<file path="src/rtl/sparc_exu_alu_rdpipe.sv">
// ALU result pipeline (E->M->W) with regfile write-back from W and
// D-stage forwarding-select generation against in-flight E/M/W producers.
module sparc_exu_alu_rdpipe #(
    parameter int unsigned DATA_W = 64,
    parameter int unsigned RD_W   = 5,
    parameter int unsigned TID_W  = 2
) (
    input  logic              rclk,
    input  logic              rst_l,
    input  logic [DATA_W-1:0] alu_byp_rd_data_e,
    input  logic [RD_W-1:0]   ecl_rd_e,
    input  logic [TID_W-1:0]  ecl_tid_e,
    input  logic              ecl_wen_e,
    input  logic              ecl_kill_m,
    input  logic              ecl_stall,
    input  logic [RD_W-1:0]   ifu_rs1_d,
    input  logic [RD_W-1:0]   ifu_rs2_d,
    input  logic [RD_W-1:0]   ifu_rs3_d,
    input  logic [TID_W-1:0]  ifu_tid_d,
    output logic [DATA_W-1:0] byp_rd_data_m,
    output logic [DATA_W-1:0] byp_rd_data_w,
    output logic              exu_irf_wen_w,
    output logic [RD_W-1:0]   exu_irf_rd_w,
    output logic [TID_W-1:0]  exu_irf_tid_w,
    output logic [1:0]        byp_rs1_sel_d,
    output logic [1:0]        byp_rs2_sel_d,
    output logic [1:0]        byp_rs3_sel_d
);

    logic [RD_W-1:0]  rd_m;
    logic [TID_W-1:0] tid_m;
    logic             wen_m;

    // Pipeline registers; a kill during stall drops the M write in place.
    always_ff @(posedge rclk) begin
        if (!rst_l) begin
            byp_rd_data_m <= '0;
            rd_m          <= '0;
            tid_m         <= '0;
            wen_m         <= 1'b0;
            byp_rd_data_w <= '0;
            exu_irf_rd_w  <= '0;
            exu_irf_tid_w <= '0;
            exu_irf_wen_w <= 1'b0;
        end else if (ecl_stall) begin
            if (ecl_kill_m) begin
                wen_m <= 1'b0;
            end
        end else begin
            byp_rd_data_m <= alu_byp_rd_data_e;
            rd_m          <= ecl_rd_e;
            tid_m         <= ecl_tid_e;
            wen_m         <= ecl_wen_e;
            byp_rd_data_w <= byp_rd_data_m;
            exu_irf_rd_w  <= rd_m;
            exu_irf_tid_w <= tid_m;
            exu_irf_wen_w <= wen_m & ~ecl_kill_m;
        end
    end

    // Effective producers; r0 is never a forwarding source.
    logic ven_e, ven_m, ven_w;
    assign ven_e = ecl_wen_e & (ecl_rd_e != '0);
    assign ven_m = wen_m & ~ecl_kill_m & (rd_m != '0);
    assign ven_w = exu_irf_wen_w & (exu_irf_rd_w != '0);

    function automatic logic [1:0] fwd_sel(
        input logic [RD_W-1:0]  rs,
        input logic [TID_W-1:0] tid_d,
        input logic             v_e,
        input logic [RD_W-1:0]  r_e,
        input logic [TID_W-1:0] t_e,
        input logic             v_m,
        input logic [RD_W-1:0]  r_m,
        input logic [TID_W-1:0] t_m,
        input logic             v_w,
        input logic [RD_W-1:0]  r_w,
        input logic [TID_W-1:0] t_w
    );
        logic [1:0] sel;
        sel = 2'b00;
        if (v_e && (r_e == rs) && (t_e == tid_d)) begin
            sel = 2'b01;
        end else if (v_m && (r_m == rs) && (t_m == tid_d)) begin
            sel = 2'b10;
        end else if (v_w && (r_w == rs) && (t_w == tid_d)) begin
            sel = 2'b11;
        end
        return sel;
    endfunction

    // Youngest matching producer wins: E, then M, then W.
    always_comb begin
        byp_rs1_sel_d = fwd_sel(ifu_rs1_d, ifu_tid_d,
                                ven_e, ecl_rd_e, ecl_tid_e,
                                ven_m, rd_m, tid_m,
                                ven_w, exu_irf_rd_w, exu_irf_tid_w);
        byp_rs2_sel_d = fwd_sel(ifu_rs2_d, ifu_tid_d,
                                ven_e, ecl_rd_e, ecl_tid_e,
                                ven_m, rd_m, tid_m,
                                ven_w, exu_irf_rd_w, exu_irf_tid_w);
        byp_rs3_sel_d = fwd_sel(ifu_rs3_d, ifu_tid_d,
                                ven_e, ecl_rd_e, ecl_tid_e,
                                ven_m, rd_m, tid_m,
                                ven_w, exu_irf_rd_w, exu_irf_tid_w);
    end

endmodule

</file>
<file path="config.mk">
export PLATFORM = asap7
export DESIGN_NAME = sparc_exu_alu_rdpipe
export DESIGN_NICKNAME = d
export VERILOG_FILES = /design/src/rtl/sparc_exu_alu_rdpipe.sv
export SDC_FILE = /design/constraint.sdc
export NUM_CORES = 1
export LEC_CHECK = 0
export BUFFER_PORTS_ARGS = -buffer_cell BUFx2_ASAP7_75t_R
export CAP_MARGIN = 15
export CORE_MARGIN = 2
export CORE_UTILIZATION = 56
export CORNER = TC
export DETAILED_ROUTE_END_ITERATION = 8
export GPL_TIMING_DRIVEN = 0
export PLACE_DENSITY_LB_ADDON = 0.15
export SLEW_MARGIN = 20
export SYNTH_ARGS = -nofsm -noshare
export SYNTH_HDL_FRONTEND = slang
export SYNTH_SLANG_ARGS = --single-unit
</file>
<file path="constraint.sdc">
# times in ps, capacitances in fF
create_clock -name rclk -period 590 [get_ports rclk]
set_clock_uncertainty 5 [all_clocks]
set_input_delay 177 -clock rclk [delete_from_list [all_inputs] [get_ports rclk]]
set_output_delay 177 -clock rclk [all_outputs]
set_load 5 [all_outputs]
</file>
==> results of run 1 <==
power by group through the flow:
stage / Sequential [mW] / Clock [mW] / Combinational, mW
detailed placement: 0.329 / 0 / 0.156
finish: 0.320 / 0.308 / 0.155
global placement: 0.328 / 0 / 0.155
global route: 0.321 / 0.318 / 0.162
CTS: 0.321 / 0.309 / 0.156
floorplan: 0.328 / 0 / 0.112
cell families after synthesis:
| group | after synthesis | synth area share |
|---|---|---|
| buf+inv | 197 | 0.110 |
| simple gates | 174 | 0.167 |
| compound gates | 150 | 0.187 |
| flops | 144 | 0.449 |
| xor+xnor | 51 | 0.0877 |
placed cells by master (no fill, tap or decap), types with 2 or more instances in the layout:
master / netlist / final
BUFx2: 46 / 281
INVx1: 145 / 145
DFFHQNx1: 144 / 144
OA211x2: 141 / 141
NAND2x1: 73 / 73
OR2x2: 72 / 72
XNOR2x2: 47 / 47
BUFx10: 0 / 18
OR3x1: 7 / 7
BUFx4f: 3 / 4
OR5x1: 4 / 4
INVx3: 0 / 4
BUFx3: 3 / 3
AND5x1: 3 / 3
NOR2x1: 3 / 3
OR4x1: 3 / 3
AND4x1: 3 / 3
AO21x1: 3 / 3
AOI21x1: 3 / 3
BUFx24: 0 / 3
XNOR2x1: 2 / 2
AND3x1: 2 / 2
XOR2x2: 2 / 2
AND2x2: 2 / 2
stage by stage:
stage           util  cells  power, mW
6_report       0.730   1073      0.784
4_1_cts        0.730   1073      0.786
3_3_place_gp   0.694   1042      0.483
3_5_place_dp   0.694   1042      0.485
2_1_floorplan      -    716      0.440
5_1_grt        0.730   1073      0.801
sequential cells by signal, indices dropped and copies added, names as in the netlist:
name / cells
byp_rd_data_m: 64
byp_rd_data_w: 64
exu_irf_rd_w: 5
rd_m: 5
exu_irf_tid_w: 2
tid_m: 2
exu_irf_wen_w: 1
wen_m: 1
worst paths after layout:
check	startpoint	end	slack, ps	cells after the start
worst max register to register	rd_m[2]	exu_irf_rd_w[2]	449	2
worst min-delay path	wen_m	wen_m	66	2
worst min register to register	wen_m	wen_m	66	2
worst max-delay path	ifu_tid_d[0]	byp_rs1_sel_d[0]	24	6
critical path, delay by kind of cell:
| family | cells | cell delay, ps |
|---|---|---|
| compound gates | 1 | 30 |
| xor+xnor | 1 | 23 |
| buf+inv | 2 | 49 |
| simple gates | 2 | 104 |
layer usage:
metal,up-vias,share of wire,wire length [um]
M5,5,0.079,186
M4,166,0.13,304
M1,2798,-,-
M6,3,0,0
M2,3647,0.35,812
M7,-,0.00043,1
M3,512,0.45,1050
area by class of cell:
cell class	count	share of cell area
clock inverter	5	0.00331
inverter	145	0.0533
multi-input combinational	375	0.347
tap	94	0.0230
buffer	52	0.0333
clock buffer	26	0.0456
sequential	144	0.353
timing repair buffer	232	0.142
==> results.sh, run 1 <==
export IMPL_drt_iter0_markers=242
export IMPL_cts_buffers=17
export IMPL_synthTopCellsByCount="INVx1, DFFHQNx1, OA211x2"
export IMPL_ff_latch_area_um2=42.0
export IMPL_grt_util_m2=0.203
export IMPL_drive_gt1_frac=0.594
export IMPL_die_h_um=16.9
export IMPL_vias=7131
export IMPL_routedWlPerCell_um=2.19
export IMPL_synth_seq_cells=144
export IMPL_htree_levels=4
export IMPL_seq_power_share=0.409
export IMPL_cpMostUsedCell="BUFx2"
export IMPL_grt_max_degree=17
export IMPL_area_growth_pct=27.2
export IMPL_syn_mean_instance_area_um2=0.131
export IMPL_synth_top_area_cell="DFFHQNx1"
export IMPL_critPathArrivalTime_ps=384
export IMPL_grt_pass1_wl_um=3540
export IMPL_setup_violations_final=0
export IMPL_hp_class="reg2reg"
export IMPL_grt_pass1_vias=6517
export IMPL_final_area_um2=119
export IMPL_viasPerCell=6.65
export IMPL_busiest_layer="M2"
export IMPL_synthArstFlopShare=0
export IMPL_worst_pin_slew_ps=61.8
export IMPL_grtUsageTotal=0.0989
export IMPL_ys_top_cells_by_area="DFFHQNx1, OA211x2, XNOR2x2, NAND2x1, INVx1"
export IMPL_grt_overflow_total=0
export IMPL_drt_pass1_iter_count=4
export IMPL_gp_congestion=0.563
export IMPL_ys_flop_type="DFFHQNx1"
export IMPL_synth_most_common_cell="INVx1"
export IMPL_p_leak_nw=105
export IMPL_ant_nets=0
export IMPL_cts_tree="built"
export IMPL_finalHoldViolations=0
export IMPL_io_pin_count=235
export IMPL_synthCells=716
export IMPL_cp_slowest_cell="OR5x1"
export IMPL_yosysSeqAreaShare=0.449
export IMPL_hold_buffers=0
export IMPL_synth_top_cell_area_share=0.449
export IMPL_route_detailed_drc=0
export IMPL_yosys_warnings=1
export IMPL_cts_path_max_buffers=2
export IMPL_synth_nets=809
export IMPL_p_int_mw=0.577
export IMPL_synth_distinct_cells=26
export IMPL_cts_setup_buffers=0
export IMPL_fillerInstances=942
export IMPL_status="finished, final reports clean"
export IMPL_whs_ps=66.1
export IMPL_dp_slack_ps=26.2
export IMPL_clk_latency_ps=83
export IMPL_crit_path_start_kind="primary input"
export IMPL_multiInputGateArea_um2=41.3
export IMPL_initial_core_util=0.574
export IMPL_required_ps=408
export IMPL_p_sw_frac=0.264
export IMPL_rsz0062_at_grt="no"
export IMPL_dpl_hpwl_um=1870
export IMPL_ir_drop_mv=2.10
export IMPL_crit_path_max_incr_delay_ps=58
export IMPL_netlist_area_um2=93.6
export IMPL_use_m4=0.0513
export IMPL_p_switching_mw=0.207
export IMPL_path_clk_slew_ps=15
export IMPL_min_period_ps=566
export IMPL_fin_crit_sh=0.960
export IMPL_fin_nets=1060
export IMPL_critPathMaxFanout=3
export IMPL_die_w_um=16.9
export IMPL_critPathKind="in2out"
export IMPL_crit_chain="BUFx2 > XNOR2x1 > OR5x1 > OR4x1 > AO22x2 > BUFx2"
export IMPL_final_setup_worst_slack_ps=23.5
export IMPL_cts_sinks=144
export IMPL_post_dp_cell_area_um2=113
export IMPL_grtUsagem3=0.185
export IMPL_maxSlewViolCount=0
export IMPL_ctsResizeCount=0
export IMPL_wl_um=2350
export IMPL_p_comb_frac=0.198
export IMPL_cp_end_kind="output port"
export IMPL_powerDensity_mw_per_mm2=6580
export IMPL_diodes=0
export IMPL_die_area_um2=286
export IMPL_coreArea_um2=163
export IMPL_tns_ps=0
export IMPL_core_rowCount=47
export IMPL_maxCapViolations=0
export IMPL_clkPwrFrac=0.393
export IMPL_max_freq_mhz=1770
export IMPL_slew_headroom=0.807
export IMPL_port_buffers=232
export IMPL_cts_root_buffer="BUFx4"
Power figures use the tool's default switching activity.
==> inputs of run 2 (changes only) <==
Settings changed: PLACE_DENSITY set to 0.87, PLACE_DENSITY_LB_ADDON 0.15 to not set.
==> results.sh, run 2 (synthesis results as in run 1) <==
export IMPL_diodes=0
export IMPL_grtUsageTotal=0.0988
export IMPL_vias=7194
export IMPL_reg_top3="byp_rd_data_m: 64 flops, byp_rd_data_w: 64 flops"
export IMPL_cts_sinks=144
export IMPL_crit_path_start_kind="primary input"
export IMPL_fillerInstances=821
export IMPL_powerDensity_mw_per_mm2=6710
export IMPL_fin_crit_sh=0.958
export IMPL_initial_core_util=0.574
export IMPL_p_leak_nw=105
export IMPL_area_growth_pct=27.6
export IMPL_drt_pass1_iter_count=4
export IMPL_timing_rr_end="exu_irf_rd_w[0]"
export IMPL_final_setup_worst_slack_ps=25.0
export IMPL_ctsResizeCount=0
export IMPL_path_clk_slew_ps=15
export IMPL_hold_buffers=0
export IMPL_port_buffers=232
export IMPL_final_cell_mix="BUFx2, INVx1, DFFHQNx1, OA211x2, NAND2x1"
export IMPL_max_freq_mhz=1770
export IMPL_route_detailed_drc=0
export IMPL_gp_congestion=0.565
export IMPL_final_common_cell="BUFx2"
export IMPL_drt_iter0_markers=167
export IMPL_cts_buffers=17
export IMPL_cts_path_max_buffers=2
export IMPL_worst_pin_slew_ps=63.2
export IMPL_status="finished, final reports clean"
export IMPL_wl_um=2380
export IMPL_cts_root_buffer="BUFx4"
export IMPL_coreArea_um2=163
export IMPL_die_w_um=16.9
export IMPL_dp_slack_ps=27.4
export IMPL_grt_pass1_wl_um=3550
export IMPL_cts_setup_buffers=0
export IMPL_finalHoldViolations=0
export IMPL_maxSlewViolCount=0
export IMPL_routedWlPerCell_um=2.22
export IMPL_dpl_hpwl_um=1910
export IMPL_die_h_um=16.9
export IMPL_htree_levels=4
export IMPL_required_ps=408
export IMPL_ir_drop_mv=2.35
export IMPL_grt_overflow_total=0
export IMPL_critPathMaxFanout=3
export IMPL_slew_headroom=0.803
export IMPL_setup_violations_final=0
export IMPL_hold_start="wen_m"
export IMPL_min_path_cells=2
export IMPL_core_rowCount=47
export IMPL_clk_latency_ps=83
export IMPL_critPathKind="in2out"
export IMPL_critPathArrivalTime_ps=383
export IMPL_io_pin_count=235
export IMPL_grt_max_degree=17
export IMPL_cts_tree="built"
export IMPL_drive_gt1_frac=0.594
export IMPL_die_area_um2=286
export IMPL_rsz0062_at_grt="no"
export IMPL_ant_nets=0
export IMPL_rr_startpoint="rd_m[0]"
export IMPL_grt_pass1_vias=6695
export IMPL_regToRegSetupSlack_ps=445
export IMPL_min_to="wen_m"
export IMPL_tns_ps=0
export IMPL_hp_class="reg2reg"
export IMPL_rr_worst_depth=2
export IMPL_cp_end_kind="output port"
export IMPL_fin_nets=1060
export IMPL_viasPerCell=6.70
export IMPL_min_period_ps=565
export IMPL_maxCapViolations=0
-- run 2: cell count changes in the layout (fill, tap and decap cells not counted) --
cell,delta
INVx3,-2
BUFx10,+3
BUFx2,-1
-- run 2: through the flow --
stage               power, mW  std cells  hold WS (ps)  area [um2]  utilization
finish                  0.801       1073          65.6         119        0.732
global route            0.819       1073          69.7         119        0.732
CTS                     0.803       1073          65.2         119        0.732
detailed placement      0.485       1042          65.2         113        0.694
global placement        0.483       1042          64.4         113        0.694
floorplan               0.440        716          62.1        93.6            -
-- run 2: cell type report --
cell class                 instances  area (um2)  share of cell area
buffer                            52        3.97              0.0332
clock buffer                      28        5.96              0.0499
clock inverter                     3       0.248             0.00208
inverter                         145        6.34              0.0531
multi-input combinational        375        41.3               0.346
sequential                       144        42.0               0.352
tap                               94        2.74              0.0229
timing repair buffer             232        16.9               0.142
-- run 2: worst max path at each step --
stage                       startpoint          endpoint  slack [ps]  depth (start not counted)
final                     ifu_tid_d[1]  byp_rs1_sel_d[0]          25                          6
after global routing      ifu_tid_d[1]  byp_rs1_sel_d[0]          21                          6
after CTS                 ifu_tid_d[1]  byp_rs1_sel_d[0]          27                          6
after detailed placement  ifu_tid_d[1]  byp_rs1_sel_d[0]          27                          6
after global placement    ifu_tid_d[1]  byp_rs1_sel_d[0]          28                          6
after floorplan           ifu_tid_d[1]  byp_rs3_sel_d[1]          81                          4
-- run 2: critical path: stages --
cell,delay (ps)
BUFx2,22
XNOR2x1,22
OR5x1,58
OR4x1,45
AO22x2,29
BUFx2,27
-- run 2: where the power goes --
| group | internal [mW] | switching, mW |
|---|---|---|
| Clock | 0.213 | 0.112 |
| Sequential | 0.310 | 0.0104 |
| Combinational | 0.0727 | 0.0831 |
-- run 2: routing by layer --
layer | routed length [um] | global-route usage
M4 | 424 | 0.0705
M6 | 0 | 0
M3 | 1010 | 0.181
M7 | 0 | 0
M2 | 793 | 0.199
M5 | 143 | 0.0378
==> inputs of run 3 (changes only) <==
Settings changed: CELL_PAD_IN_SITES_DETAIL_PLACEMENT set to 2, CELL_PAD_IN_SITES_GLOBAL_PLACEMENT set to 2, CORE_UTILIZATION 56 to 35, PLACE_DENSITY 0.87 to not set, PLACE_DENSITY_LB_ADDON set to 0.1.
==> results.sh, run 3 (synthesis results as in run 1) <==
export IMPL_status="finished, final reports clean"
export IMPL_grt_pass1_vias=7446
export IMPL_final_area_um2=121
export IMPL_grt_overflow_total=0
export IMPL_crit_path_start_kind="primary input"
export IMPL_rr_worst_depth=2
export IMPL_area_growth_pct=29.0
export IMPL_slew_headroom=0.794
export IMPL_routedWlPerCell_um=2.61
export IMPL_vias=7210
export IMPL_stdcell_count=1097
export IMPL_cp_num_buf_inv=2
export IMPL_fin_nets=1060
export IMPL_max_freq_mhz=1760
export IMPL_drt_iter0_markers=153
export IMPL_final_common_cell="BUFx2"
export IMPL_core_rowCount=59
export IMPL_powerDensity_mw_per_mm2=6650
export IMPL_p_comb_frac=0.196
export IMPL_clk_latency_ps=85
export IMPL_wl_um=2860
export IMPL_seq_power_share=0.399
export IMPL_cp_end_kind="output port"
export IMPL_hold_start="wen_m"
export IMPL_timing_rr_end="exu_irf_rd_w[3]"
export IMPL_route_m3_wl_um=1320
export IMPL_grt_max_degree=17
export IMPL_coreArea_um2=259
export IMPL_port_buffers=232
export IMPL_crit_family="simple AND/OR/NAND/NOR gates"
export IMPL_ir_drop_mv=2.73
export IMPL_path_clk_slew_ps=16
export IMPL_m2_length_um=1060
export IMPL_viasPerCell=6.57
export IMPL_regToRegSetupSlack_ps=440
export IMPL_cpMostUsedCell="BUFx2"
export IMPL_clkPwrFrac=0.405
export IMPL_tns_ps=0
export IMPL_die_area_um2=414
export IMPL_cp_slowest_cell="OR5x1"
export IMPL_gp_congestion=0.549
export IMPL_die_w_um=20.4
export IMPL_htree_levels=4
export IMPL_rr_startpoint="rd_m[3]"
export IMPL_drt_pass1_iter_count=4
export IMPL_critPathKind="in2out"
export IMPL_power_mw=0.803
export IMPL_maxSlewViolCount=0
export IMPL_worst_pin_slew_ps=66.0
export IMPL_cts_tree="built"
export IMPL_hp_class="reg2reg"
export IMPL_wl_m4_um=287
export IMPL_p_leak_nw=105
export IMPL_initial_core_util=0.361
export IMPL_min_period_ps=567
export IMPL_p_int_mw=0.579
export IMPL_rsz0062_at_grt="no"
export IMPL_fin_crit_sh=0.961
export IMPL_io_pin_count=235
export IMPL_cts_sinks=144
export IMPL_cts_path_max_buffers=2
export IMPL_ant_nets=0
export IMPL_die_h_um=20.4
export IMPL_diodes=0
export IMPL_hold_buffers=0
export IMPL_post_dp_cell_area_um2=114
export IMPL_cts_buffers=17
export IMPL_p_switching_mw=0.224
export IMPL_setup_violations_final=0
export IMPL_fin_util=0.466
export IMPL_cts_root_buffer="BUFx4"
export IMPL_ctsResizeCount=0
export IMPL_placedCellCount=1066
export IMPL_route_detailed_drc=0
export IMPL_crit_path_max_incr_delay_ps=60
export IMPL_grt_pass1_wl_um=4230
export IMPL_grtUsageTotal=0.0820
export IMPL_critPathMaxFanout=3
export IMPL_reg_top3="byp_rd_data_m: 64 flops, byp_rd_data_w: 64 flops"
export IMPL_p_sw_frac=0.279
export IMPL_crit_chain="BUFx2 > XNOR2x1 > OR5x1 > OR4x1 > AO22x2 > BUFx2"
export IMPL_dpl_hpwl_um=2330
export IMPL_maxCapViolations=0
export IMPL_min_to="wen_m"
export IMPL_final_cell_mix="BUFx2, INVx1, DFFHQNx1, OA211x2, NAND2x1"
export IMPL_min_path_cells=2
export IMPL_drive_gt1_frac=0.594
export IMPL_required_ps=408
export IMPL_finalHoldViolations=0
export IMPL_cts_setup_buffers=0
export IMPL_critPathArrivalTime_ps=385
run 3: cell count changes in the layout (fill, tap and decap cells not counted):
cell and change:
BUFx24 +1, BUFx4f -1, INVx5 +3, INVx6 +1, INVx3 -1, BUFx10 -5
BUFx2 -1, CKINVDCx5p33 +3
run 3: worst reg2reg max path, stage by stage, from the launching register on:
cell and delay, ps:
DFFHQNx1 76, INVx1 25, OA211x2 31
run 3: layer usage:
| layer | global-route usage | share of wire |
|---|---|---|
| M2 | 0.164 | 0.37 |
| M3 | 0.163 | 0.46 |
| M4 | 0.0408 | 0.10 |
| M5 | 0.0342 | 0.068 |
| M6 | 0 | 0 |
| M7 | 0 | 0 |
run 3: power by group through the flow:
| stage | Sequential, mW | Clock [mW] | Combinational, mW |
|---|---|---|---|
| after global routing | 0.321 | 0.336 | 0.165 |
| after CTS | 0.320 | 0.328 | 0.160 |
| final | 0.320 | 0.325 | 0.157 |
| after detailed placement | 0.329 | 0 | 0.159 |
| after floorplan | 0.328 | 0 | 0.112 |
| after global placement | 0.329 | 0 | 0.156 |
run 3: worst max path at each step:
stage,from,to,slack (ps),cells past startpoint
after floorplan,ifu_tid_d[1],byp_rs3_sel_d[1],81,4
after global placement,ifu_tid_d[1],byp_rs1_sel_d[0],24,6
after detailed placement,ifu_tid_d[1],byp_rs1_sel_d[0],24,6
after CTS,ifu_tid_d[1],byp_rs1_sel_d[0],24,6
after global routing,ifu_tid_d[1],byp_rs1_sel_d[0],22,6
final,ifu_tid_d[1],byp_rs1_sel_d[0],23,6
run 3: metrics by stage:
stage | hold WS (ps) | setup WS [ps]
4_1_cts | 66.2 | 24.4
6_report | 66.4 | 23.0
3_5_place_dp | 65.6 | 24.2
5_1_grt | 68.6 | 21.5
2_1_floorplan | 62.1 | 80.7
3_3_place_gp | 65.6 | 24.5
run 3: final cells by class:
type / count / area, um2
timing repair buffer: 232 / 16.9
fill: 1720 / 138
sequential: 144 / 42.0
clock inverter: 9 / 1.56
inverter: 145 / 6.34
clock buffer: 22 / 5.19
buffer: 52 / 3.97
tap: 118 / 3.44
multi-input combinational: 375 / 41.3
